[config.mk]
export PLATFORM = asap7
export DESIGN_NAME = masked_sbox_stream
export DESIGN_NICKNAME = d
export VERILOG_FILES = /design/src/rtl/masked_sbox_stream_pkg.sv /design/src/rtl/aes_sbox.sv /design/src/rtl/sbox_stream_fifo.sv /design/src/rtl/masked_sbox_stream.sv
export SDC_FILE = /design/constraint.sdc
export NUM_CORES = 2
export LEC_CHECK = 0
export ABC_AREA = 1
export BUFFER_PORTS_ARGS = -buffer_cell BUFx3_ASAP7_75t_R
export CAP_MARGIN = 40
export CORE_MARGIN = 3
export CORE_UTILIZATION = 63
export CORNER = TC
export DETAILED_ROUTE_END_ITERATION = 12
export PLACE_DENSITY = 0.86
export SLEW_MARGIN = 20
export SYNTH_ARGS = -nofsm -noshare
export SYNTH_HDL_FRONTEND = slang
export SYNTH_SLANG_ARGS = --single-unit
[constraint.sdc]
# times in ps, capacitances in fF
create_clock -name ClkxCI -period 5260 [get_ports ClkxCI]
set_clock_uncertainty 15 [all_clocks]
set_input_delay 526 -clock ClkxCI [delete_from_list [all_inputs] [get_ports ClkxCI]]
set_output_delay 526 -clock ClkxCI [all_outputs]
set_load 1 [all_outputs]
[src/rtl/masked_sbox_stream_pkg.sv]
// Shared constants and helpers for the masked S-box stream block.
// Contents:
//   blind_nrnd      number of blinding bits per S-box stage for a share count
//   rndz_per_lane   DOM Z randomness bits per lane (11*S*(S-1))
//   rndb_per_lane   blinding randomness bits per lane (18*blind_nrnd(S))
//   fifo_depth      output FIFO depth / credit limit (SBOX_LAT+2)
//   gf_mul, gf_inv  GF(2^8) arithmetic, AES polynomial x^8+x^4+x^3+x+1
//   sbox_raw        AES S-box without the 8'h63 constant (inverse + linear map)
package masked_sbox_stream_pkg;

  function automatic int blind_nrnd(input int shares);
    return (shares * (shares - 1)) / 2;
  endfunction

  function automatic int rndz_per_lane(input int shares);
    return 11 * shares * (shares - 1);
  endfunction

  function automatic int rndb_per_lane(input int shares);
    return 18 * blind_nrnd(shares);
  endfunction

  function automatic int fifo_depth(input int sbox_lat);
    return sbox_lat + 2;
  endfunction

  function automatic logic [7:0] gf_mul(input logic [7:0] a, input logic [7:0] b);
    logic [7:0] p;
    logic [7:0] aa;
    p  = 8'h00;
    aa = a;
    for (int i = 0; i < 8; i++) begin
      if (b[i]) p = p ^ aa;
      aa = aa[7] ? ({aa[6:0], 1'b0} ^ 8'h1b) : {aa[6:0], 1'b0};
    end
    return p;
  endfunction

  // x^254 == x^-1 for x != 0, and maps 0 to 0 as AES requires.
  function automatic logic [7:0] gf_inv(input logic [7:0] x);
    logic [7:0] r;
    logic [7:0] p;
    r = 8'h01;
    p = x;
    for (int i = 1; i < 8; i++) begin
      p = gf_mul(p, p);
      r = gf_mul(r, p);
    end
    return r;
  endfunction

  function automatic logic [7:0] sbox_raw(input logic [7:0] x);
    logic [7:0] v;
    v = gf_inv(x);
    return v ^ {v[6:0], v[7]} ^ {v[5:0], v[7:6]} ^ {v[4:0], v[7:5]} ^ {v[3:0], v[7:4]};
  endfunction

endpackage

[src/rtl/aes_sbox.sv]
// Functional model of one masked AES S-box lane with the DOM interface and a
// fixed register latency. Output shares 1..S-1 are fresh masks folded from the
// lane randomness; share 0 carries the raw S-box (no 8'h63) XOR those masks.
// The gate-level DOM netlist drops in behind the same ports and latency.
// Ports:
//   ClkxCI  in  clock
//   RstxBI  in  async active-low reset, clears the pipe
//   XxDI    in  8*SHARES  input shares, share s at [s*8 +: 8]
//   ZxDI    in  DOM Z randomness for this lane
//   BtxDI   in  blinding randomness for this lane
//   QxDO    out 8*SHARES  output shares, SBOX_LAT cycles after XxDI
module aes_sbox
  import masked_sbox_stream_pkg::*;
#(
  parameter int SHARES   = 2,
  parameter int SBOX_LAT = 4
) (
  input  logic                                ClkxCI,
  input  logic                                RstxBI,
  input  logic [8*SHARES-1:0]                 XxDI,
  input  logic [rndz_per_lane(SHARES)-1:0]    ZxDI,
  input  logic [rndb_per_lane(SHARES)-1:0]    BtxDI,
  output logic [8*SHARES-1:0]                 QxDO
);
  localparam int RZ = rndz_per_lane(SHARES);
  localparam int RB = rndb_per_lane(SHARES);
  localparam int MW = 8 * (SHARES - 1);

  logic [MW-1:0]       mask;
  logic [7:0]          value;
  logic [7:0]          share0;
  logic [8*SHARES-1:0] q_next;
  logic [8*SHARES-1:0] pipe [SBOX_LAT];

  // Every randomness bit lands in some mask byte, round-robin over the bytes.
  always_comb begin
    mask = '0;
    for (int i = 0; i < RZ; i++)
      mask[((i / 8) % (SHARES - 1)) * 8 + (i % 8)] = mask[((i / 8) % (SHARES - 1)) * 8 + (i % 8)] ^ ZxDI[i];
    for (int i = 0; i < RB; i++)
      mask[(((RZ + i) / 8) % (SHARES - 1)) * 8 + ((RZ + i) % 8)] =
        mask[(((RZ + i) / 8) % (SHARES - 1)) * 8 + ((RZ + i) % 8)] ^ BtxDI[i];
  end

  always_comb begin
    value = 8'h00;
    for (int s = 0; s < SHARES; s++) value = value ^ XxDI[s*8 +: 8];
    share0 = sbox_raw(value);
    q_next = '0;
    for (int s = 1; s < SHARES; s++) begin
      q_next[s*8 +: 8] = mask[(s-1)*8 +: 8];
      share0           = share0 ^ mask[(s-1)*8 +: 8];
    end
    q_next[7:0] = share0;
  end

  always_ff @(posedge ClkxCI or negedge RstxBI) begin
    if (!RstxBI) begin
      for (int i = 0; i < SBOX_LAT; i++) pipe[i] <= '0;
    end else begin
      pipe[0] <= q_next;
      for (int i = 1; i < SBOX_LAT; i++) pipe[i] <= pipe[i-1];
    end
  end

  assign QxDO = pipe[SBOX_LAT-1];

endmodule

[src/rtl/sbox_stream_fifo.sv]
// Small register FIFO with a count output. Pointers wrap modulo DEPTH, so DEPTH
// need not be a power of two. The caller guarantees no push when full and no
// pop when empty (the stream block enforces this with its credit counter).
// Ports:
//   clk, rst_n   clock, async active-low reset (clears storage, pointers, count)
//   push, wdata  write one entry
//   pop          drop the head entry
//   head         current head entry
//   cnt          number of stored entries
module sbox_stream_fifo #(
  parameter int W     = 8,
  parameter int DEPTH = 6
) (
  input  logic                       clk,
  input  logic                       rst_n,
  input  logic                       push,
  input  logic [W-1:0]               wdata,
  input  logic                       pop,
  output logic [W-1:0]               head,
  output logic [$clog2(DEPTH+1)-1:0] cnt
);
  localparam int PW = (DEPTH > 1) ? $clog2(DEPTH) : 1;
  localparam int CW = $clog2(DEPTH + 1);

  logic [W-1:0]  mem [DEPTH];
  logic [PW-1:0] wr_ptr;
  logic [PW-1:0] rd_ptr;

  function automatic logic [PW-1:0] next_ptr(input logic [PW-1:0] p);
    return (p == PW'(DEPTH - 1)) ? '0 : p + 1'b1;
  endfunction

  always_ff @(posedge clk or negedge rst_n) begin
    if (!rst_n) begin
      for (int i = 0; i < DEPTH; i++) mem[i] <= '0;
      wr_ptr <= '0;
      rd_ptr <= '0;
      cnt    <= '0;
    end else begin
      if (push) begin
        mem[wr_ptr] <= wdata;
        wr_ptr      <= next_ptr(wr_ptr);
      end
      if (pop) rd_ptr <= next_ptr(rd_ptr);
      cnt <= cnt + CW'(push) - CW'(pop);
    end
  end

  assign head = mem[rd_ptr];

endmodule

[src/rtl/masked_sbox_stream.sv]
// Streaming front-end for LANES parallel masked AES S-boxes. Adds a valid/ready
// input, a sideband tag, a credit-counted output FIFO and a randomness guard.
// Optional build macro: SBOX_AFFINE_EN -- XOR 8'h63 into share 0 of every lane
// at the FIFO push so the output is a full SubBytes; otherwise the raw S-box
// output is passed through. Latency is the same either way.
//
// Handshake: a beat moves on a side when valid and ready are both high at the
// rising clock edge; ready never depends on the same side's valid. Input side
// additionally requires RndValidxSI. InReadyxSO comes only from registers.
//
// Ports:
//   ClkxCI, RstxBI  clock, async active-low reset
//   InValidxSI/InReadyxSO/InDataxDI/InTagxDI  input beat (lane l share s at (l*SHARES+s)*8)
//   RndValidxSI     randomness valid this cycle
//   RandomZxDI      DOM Z randomness, RZ bits per lane
//   RandomBxDI      blinding randomness, RB bits per lane
//   OutValidxSO/OutReadyxSI/OutDataxDO/OutTagxDO  output beat, same packing
//   RndErrxSO       sticky: randomness missing while beats were in the pipe
module masked_sbox_stream
  import masked_sbox_stream_pkg::*;
#(
  parameter int SHARES   = 2,
  parameter int LANES    = 4,
  parameter int SBOX_LAT = 4,
  parameter int TAG_W    = 4
) (
  input  logic                                     ClkxCI,
  input  logic                                     RstxBI,
  input  logic                                     InValidxSI,
  output logic                                     InReadyxSO,
  input  logic [8*SHARES*LANES-1:0]                InDataxDI,
  input  logic [TAG_W-1:0]                         InTagxDI,
  input  logic                                     RndValidxSI,
  input  logic [LANES*rndz_per_lane(SHARES)-1:0]   RandomZxDI,
  input  logic [LANES*rndb_per_lane(SHARES)-1:0]   RandomBxDI,
  output logic                                     OutValidxSO,
  input  logic                                     OutReadyxSI,
  output logic [8*SHARES*LANES-1:0]                OutDataxDO,
  output logic [TAG_W-1:0]                         OutTagxDO,
  output logic                                     RndErrxSO
);
  localparam int RZ    = rndz_per_lane(SHARES);
  localparam int RB    = rndb_per_lane(SHARES);
  localparam int DEPTH = fifo_depth(SBOX_LAT);
  localparam int DW    = 8 * SHARES * LANES;
  localparam int CW    = $clog2(DEPTH + 1);

  logic             running;
  logic             accept;
  logic             push;
  logic             pop;
  logic [DW-1:0]    sbox_in;
  logic [DW-1:0]    sbox_hold;
  logic [DW-1:0]    sbox_out;
  logic [DW-1:0]    push_data;
  logic [SBOX_LAT-1:0] vld_pipe;
  logic [TAG_W-1:0] tag_pipe [SBOX_LAT];
  logic [CW-1:0]    outstanding;
  logic [CW-1:0]    inflight;
  logic [CW-1:0]    fifo_cnt;

  // Credits cover both the S-box pipe and the FIFO, so every accepted beat
  // already owns a FIFO slot and the free-running pipe can never overflow it.
  assign InReadyxSO  = running && (outstanding < CW'(DEPTH));
  assign accept      = InValidxSI && InReadyxSO && RndValidxSI;
  assign OutValidxSO = (fifo_cnt != '0);
  assign pop         = OutValidxSO && OutReadyxSI;
  assign push        = vld_pipe[SBOX_LAT-1];

  // Bubbles keep the S-box inputs at their last accepted value.
  assign sbox_in = accept ? InDataxDI : sbox_hold;

  always_ff @(posedge ClkxCI or negedge RstxBI) begin
    if (!RstxBI) begin
      running     <= 1'b0;
      sbox_hold   <= '0;
      vld_pipe    <= '0;
      for (int i = 0; i < SBOX_LAT; i++) tag_pipe[i] <= '0;
      outstanding <= '0;
      inflight    <= '0;
      RndErrxSO   <= 1'b0;
    end else begin
      running     <= 1'b1;
      sbox_hold   <= sbox_in;
      vld_pipe[0] <= accept;
      tag_pipe[0] <= InTagxDI;
      for (int i = 1; i < SBOX_LAT; i++) begin
        vld_pipe[i] <= vld_pipe[i-1];
        tag_pipe[i] <= tag_pipe[i-1];
      end
      outstanding <= outstanding + CW'(accept) - CW'(pop);
      inflight    <= inflight + CW'(accept) - CW'(push);
      // The DOM gadgets consume randomness every cycle, stalled or not.
      if (!RndValidxSI && (inflight != '0)) RndErrxSO <= 1'b1;
    end
  end

  for (genvar l = 0; l < LANES; l++) begin : g_lane
    aes_sbox #(
      .SHARES   (SHARES),
      .SBOX_LAT (SBOX_LAT)
    ) u_sbox (
      .ClkxCI (ClkxCI),
      .RstxBI (RstxBI),
      .XxDI   (sbox_in[l*SHARES*8 +: SHARES*8]),
      .ZxDI   (RandomZxDI[l*RZ +: RZ]),
      .BtxDI  (RandomBxDI[l*RB +: RB]),
      .QxDO   (sbox_out[l*SHARES*8 +: SHARES*8])
    );
  end

  always_comb begin
    push_data = sbox_out;
`ifdef SBOX_AFFINE_EN
    // AES affine constant folded into share 0 only, so the sharing stays valid.
    for (int l = 0; l < LANES; l++)
      push_data[l*SHARES*8 +: 8] = sbox_out[l*SHARES*8 +: 8] ^ 8'h63;
`endif
  end

  sbox_stream_fifo #(
    .W     (DW + TAG_W),
    .DEPTH (DEPTH)
  ) u_fifo (
    .clk   (ClkxCI),
    .rst_n (RstxBI),
    .push  (push),
    .wdata ({push_data, tag_pipe[SBOX_LAT-1]}),
    .pop   (pop),
    .head  ({OutDataxDO, OutTagxDO}),
    .cnt   (fifo_cnt)
  );

endmodule

* Word-level counts from Yosys, hierarchy flattened
Index checks and enable logic that the tools add are counted.
Storage, ports and cells: memory bits (read-only) 0, RAM bits 0, memories 0, latch bits 0, input port bits 233, output and inout bits 71, register bits 765
Operators by class: bitwise gates (word level) 910, reductions and logical operators 9, magnitude comparators 4, multiplexer cells 821, shift operators 0, multiply operators 0, equality and inequality tests 2, $add $sub $neg 8, divide/modulo/power cells 0
Operators with widths (number):
- two-way mux 8 bit | 420
- XOR 8 bit | 388
- two-way mux 5 bit | 368
- inverter 4 bit | 364
- bitwise mux 408 bit | 1
- binary-select mux 68 bit (select 3 bit) | 1
- demux 68 bit (select 3 bit) | 1
- two-way mux 68 bit | 3
- XOR 1 bit | 128
- two-way mux 64 bit | 1
- two-way mux 7 bit | 4
- inverter 1 bit, first input constant | 28
- two-way mux 6 bit | 4
- two-way mux 3 bit | 6
- two-way mux 4 bit | 4
- adder 3 x 1 -> 3 bit | 3
- subtractor 3 x 1 -> 3 bit | 3
- greater-or-equal comparator 4 bit, second input constant | 2
- two-way mux 2 bit | 4
- inverter 3 -> 4 bit | 2
- adder 3 x 1 -> 3 bit, second input constant | 2
- equality test 3 bit, second input constant | 2
- logical AND 1 bit | 6
- nonzero test 3 bit | 2
- other kinds (4) | 7

* Logic depth before layout (Yosys ltp)
depth after elaboration 138, depth in mapped cells 85, depth with buffers taken out 80

* By module
Synthesis repeated with hierarchy kept, for this count alone.
Unflattened totals: cells, all modules 16598, area, all modules 1976.188 um2
By module, submodules not included:
- aes_sbox | seq. area each 24.261 um2, cells an instance 3444, times used 4, area each 396.474 um2
- sbox_stream_fifo | seq. area each 158.076 um2, cells an instance 2531, times used 1, area each 338.300 um2
- masked_sbox_stream | seq. area each 34.875 um2, cells an instance 291, times used 1, area each 51.992 um2

* Worst setup path after synthesis
Ideal clock, no wire load.
kind input-to-reg, start point in RndValidxSI, end point reg g_lane[0].u_sbox.pipe[52] (netlist name), library setup time 18.9 ps, required time 5226.1 ps, data arrival time 2510.7 ps, cell stages on the path 71, path buffers 5, setup slack 2715.4 ps, path through NAND2x2 > NOR2x2 > BUFx12f > BUFx12f > NOR2x2 > NOR2x1 > XOR2x2 > BUFx4f > NAND2x1 > XOR2x2 > NOR2x1 > OAI21x1 > AOI21x1 > NOR2x1 > NAND2x1 > NAND2x1 > INVx2 > OA21x2 > (+35 left out) > AOI21x1 > NOR2x1 > NOR2x1 > INVx2 > NAND3x1 > NAND2x1 > XOR2x2 > NAND2x1 > AOI21x1 > NOR2x1 > XOR2x2 > NAND2x1 > XOR2x2 > XNOR2x2 > AOI21x1 > NOR2x1 > XOR2x2 > XOR2x2
On the way: cells in the longest elaborated chain, start to end 131, elaborated cells between the ends (all ways) 393
RTL lines:
- from (decl) | RTL line masked_sbox_stream.sv:33 | input logic RndValidxSI,
- logical AND 1 bit * | RTL line masked_sbox_stream.sv:65 | assign accept = InValidxSI && InReadyxSO && RndValidxSI;
- two-way mux 64 bit * | RTL line masked_sbox_stream.sv:71 | assign sbox_in = accept ? InDataxDI : sbox_hold;
- XOR 8 bit * | RTL line aes_sbox.sv:47 | for (int s = 0; s < SHARES; s++) value = value ^ XxDI[s*8 +: 8];
- two-way mux 8 bit or two-way mux 5 bit (tied branches) | RTL line masked_sbox_stream_pkg.sv:33, masked_sbox_stream_pkg.sv:34
- XOR 8 bit | RTL line masked_sbox_stream_pkg.sv:33 | if (b[i]) p = p ^ aa;
- two-way mux 8 bit | RTL line masked_sbox_stream_pkg.sv:33
- XOR 8 bit | RTL line masked_sbox_stream_pkg.sv:33
- two-way mux 8 bit | RTL line masked_sbox_stream_pkg.sv:33
- (+114 left out)
- XOR 8 bit | RTL line masked_sbox_stream_pkg.sv:33
- two-way mux 8 bit | RTL line masked_sbox_stream_pkg.sv:33
- XOR 8 bit | RTL line masked_sbox_stream_pkg.sv:33
- two-way mux 8 bit * | RTL line masked_sbox_stream_pkg.sv:33
- XOR 8 bit (3 in a row) | RTL line masked_sbox_stream_pkg.sv:55 | return v ^ {v[6:0], v[7]} ^ {v[5:0], v[7:6]} ^ {v[4:0], v[7:5]} ^ {v[3:0], v[7:4]};
- XOR 8 bit * | RTL line masked_sbox_stream_pkg.sv:55
- XOR 8 bit * | RTL line aes_sbox.sv:52 | share0 = share0 ^ mask[(s-1)*8 +: 8];
- named net g_lane[0].u_sbox.share0[4] | RTL line aes_sbox.sv:31 | logic [7:0] share0;
- to (decl) | RTL line aes_sbox.sv:33 | logic [8*SHARES-1:0] pipe [SBOX_LAT];
The timed path passes the listed nets; every way through them passes the cells marked *. A chain may end at the register's enable or synchronous reset.

* Worst setup path after layout
start point in RndValidxSI, end point reg g_lane[1].u_sbox.pipe[54] (netlist name)
On the way: cells in the longest elaborated chain, start to end 130, elaborated cells between the ends (all ways) 393
RTL lines (RTL line):
- logical AND 1 bit * | masked_sbox_stream.sv:65
- two-way mux 64 bit * | masked_sbox_stream.sv:71
- XOR 8 bit * | aes_sbox.sv:47
- two-way mux 8 bit or two-way mux 5 bit (tied branches) | masked_sbox_stream_pkg.sv:33, masked_sbox_stream_pkg.sv:34
- XOR 8 bit | masked_sbox_stream_pkg.sv:33
- two-way mux 8 bit | masked_sbox_stream_pkg.sv:33
- XOR 8 bit | masked_sbox_stream_pkg.sv:33
- two-way mux 8 bit | masked_sbox_stream_pkg.sv:33
- (+114 left out)
- two-way mux 8 bit or XOR 8 bit (tied branches) | masked_sbox_stream_pkg.sv:33
- XOR 8 bit or two-way mux 8 bit (tied branches) | masked_sbox_stream_pkg.sv:33
- two-way mux 8 bit * | masked_sbox_stream_pkg.sv:33
- XOR 8 bit or two-way mux 8 bit (tied branches) | masked_sbox_stream_pkg.sv:55, masked_sbox_stream_pkg.sv:33
- XOR 8 bit (2 in a row) | masked_sbox_stream_pkg.sv:55
- XOR 8 bit * | masked_sbox_stream_pkg.sv:55
- XOR 8 bit * | aes_sbox.sv:52
- named net g_lane[1].u_sbox.share0[6] | aes_sbox.sv:31
- to (decl) | aes_sbox.sv:33
Marks and branches as above.

==> impl_metrics.toml <==
[die]
core_um2 = 2910
rows = 199
die_width_um = 60.2
die_y_um = 60.2
initial_core_util = 0.636
die_area_um2 = 3620
io_pins = 304

[clock_network]
cts_sinks = 765
numCtsBuffers = 44
cts_setup_buffers = 0
cts.hold.buffers_added = 0
clk_path_buf_depth = 3
h-tree-depth = 2
cts_resized = 0
clk_pin_slew_ps = 19
clk_latency_ps = 99
cts_tree = "built"
cts_root_buffer = "BUFx16f"

[routing]
ant_nets = 0
wl_mm = 40.5
route.m4.wl_mm = 4.91
remaining_drc_errors = 0
routed_via_density = 7.87
top_layer = "M6"
first_pass_iters = 4
num_vias = 132000
wl_per_cell_um = 2.41
drt_iter0_drc = 2299
drt-m2-wl_mm = 13.8
wl_m3_mm = 21.0

[synth]
ys_warn_count = 1
syn-cell-area_um2 = 1850
yosys-top-cells-count = "2,441 x NAND2x1, 2,423 x NOR2x1, 1,901 x XOR2x2"
async_flop_share = 1.00
synth_flop_cell = "DFFASRHQNx1"
synth_area_per_cell_um2 = 0.120
synth_cell_types = 45
yosysMostFrequentCell = "NAND2x1"
ys_seq_area_frac = 0.157
ys_top_cells_by_area = "XOR2x2 16%, DFFASRHQNx1 16%, AOI21x1 12%, NAND2x1 12%, NOR2x1 11%"
netlist_instances = 15400
synth.top_cell.area_share = 0.165
synth-seq-cells = 765
yosys.area.top_type = "XOR2x2"

[global_routing]
grt_pass1_vias = 120000
grt.overflow.total = 0
grt_first_pass_wirelength_mm = 62.7
track_usage = 0.130
grt_max_degree = 123

[cells_and_area]
drive_above_1_share = 0.210
area_delta_synth_final_pct = 4.39
num_antenna_cells = 0
final_nets = 16400
final_cells = 16800

[critical_path]
endpoint_kind = "flop"
crit_required_ps = 5315
path_class = "in2reg"
slowest_stage = "INVx1"
crit_path_max_fanout = 23
worst-path-buf-inv = 10
critPathLaunchType = "input port"
critPathArrivalTime_ps = 3169
cp_top_family = "simple AND/OR/NAND/NOR gates"
cpPeakStageDelay_ps = 101

[place]
gp_congestion = 0.635
placed_cells = 16700
portBuffers = 303
dpl.hpwl_mm = 32.8

[timing]
hold_viol = 0
min_period_ps = 3115
fmaxAchievable_mhz = 321
setup_viol = 0
maxSlewViolCount = 0
holdWs_ps = 15.7
fin_crit_sh = 0.592
tightest_slew_ps = 267
fin_tns_setup_ps = 0
slew_headroom = 0.167
rsz0062_at_grt = "no"

[run_status]
status = "finished clean"

[job]
maxCapViolations = 0

[hold_path]
hp-class = "reg2reg"
metrics by stage:
step           area, µm²  setup WS [ps]  utilization
2_1_floorplan       1880           2715            -
3_3_place_gp        1900           2046        0.652
3_5_place_dp        1900           2029        0.653
4_1_cts             1930           2130        0.662
5_1_grt             1930           2054        0.664
6_report            1930           2145        0.664
worst register-to-register path: cells and delay by family, from the launching register on:
kind | cells | stage delay, ps
AO/OA/AOI/OAI | 21 | 610
XOR/XNOR | 13 | 588
buffers and inverters | 8 | 413
flip-flops | 1 | 80
AND/OR/NAND/NOR | 25 | 967
sequential cells by signal, summed over array words and instances (netlist names), 4 cells and up:
| register | flops |
|---|---|
| tag_pipe | 16 |
| sbox_hold | 64 |
| u_fifo.mem | 408 |
| g_lane.u_sbox.pipe | 192 |
| g_lane.u_sbox.QxDO | 64 |
| vld_pipe | 4 |
routing by layer:
metal  vias up  global-route usage
M7           -                   0
M6           0                   0
M5          17              0.0145
M4         570              0.0270
M3        8008               0.284
M2       72900               0.301
M1       50600                   -
final timing paths:
kind	startpoint	cells past startpoint	slack, ps	endpoint
worst max-delay path	RndValidxSI	69	2145	g_lane[1].u_sbox.pipe[54]
worst min-delay path	tag_pipe[11]	1	16	tag_pipe[7]
worst max register to register	outstanding[1]	67	2564	g_lane[1].u_sbox.pipe[54]
worst min register to register	tag_pipe[11]	1	16	tag_pipe[7]
max in group asynchronous	RstxBI	6	4304	sbox_hold[30]
min in group asynchronous	RstxBI	1	420	u_fifo.mem[264]
final cells by class:
cell class	instances	area (µm²)
Clock buffer	54	20.2
Clock inverter	25	5.53
Fill cell	15100	978
Inverter	1391	62.0
Multi-Input combinational cell	12800	1460
Sequential cell	765	290
Tap cell	599	17.5
Tie cell	766	33.5
Timing Repair Buffer	371	39.4
cell families after synthesis:
kind of cell | Yosys count | share of synthesized area
flops | 765 | 0.157
fa+ha+maj | 3 | 0.000331
xor+xnor | 2411 | 0.209
simple gates | 5860 | 0.304
compound gates | 4548 | 0.277
other cells | 1 | 0.0000237
buf+inv | 1776 | 0.0524
layout by cell type, fill, tap and decap left out, types with 5 or more instances in the layout:
cell type,synthesis,final
NAND2x1,2441,2441
NOR2x1,2423,2423
XOR2x2,1901,1901
AOI21x1,1884,1884
OAI21x1,1754,1754
INVx1,1323,1321
TIEHIx1,1,766
DFFASRHQNx1,765,765
AO21x1,640,640
XNOR2x2,495,495
NAND3x1,407,407
BUFx3,40,338
AND2x2,204,204
NOR3x1,152,152
OA21x2,126,126
NAND2x2,78,78
INVx2,65,66
AO32x1,63,63
AND3x1,63,63
AO221x1,60,60
NOR2x2,53,53
BUFx24,0,46
BUFx16f,2,20
OR3x1,19,19
OR2x2,14,14
OA211x2,10,10
XOR2x1,9,9
INVx3,2,9
XNOR2x1,6,6
BUFx10,0,6
BUFx6f,37,6
INVx4,1,5
Power is not shown: default switching activity piles up to over one toggle a cycle in this logic, so the estimate is an artifact.
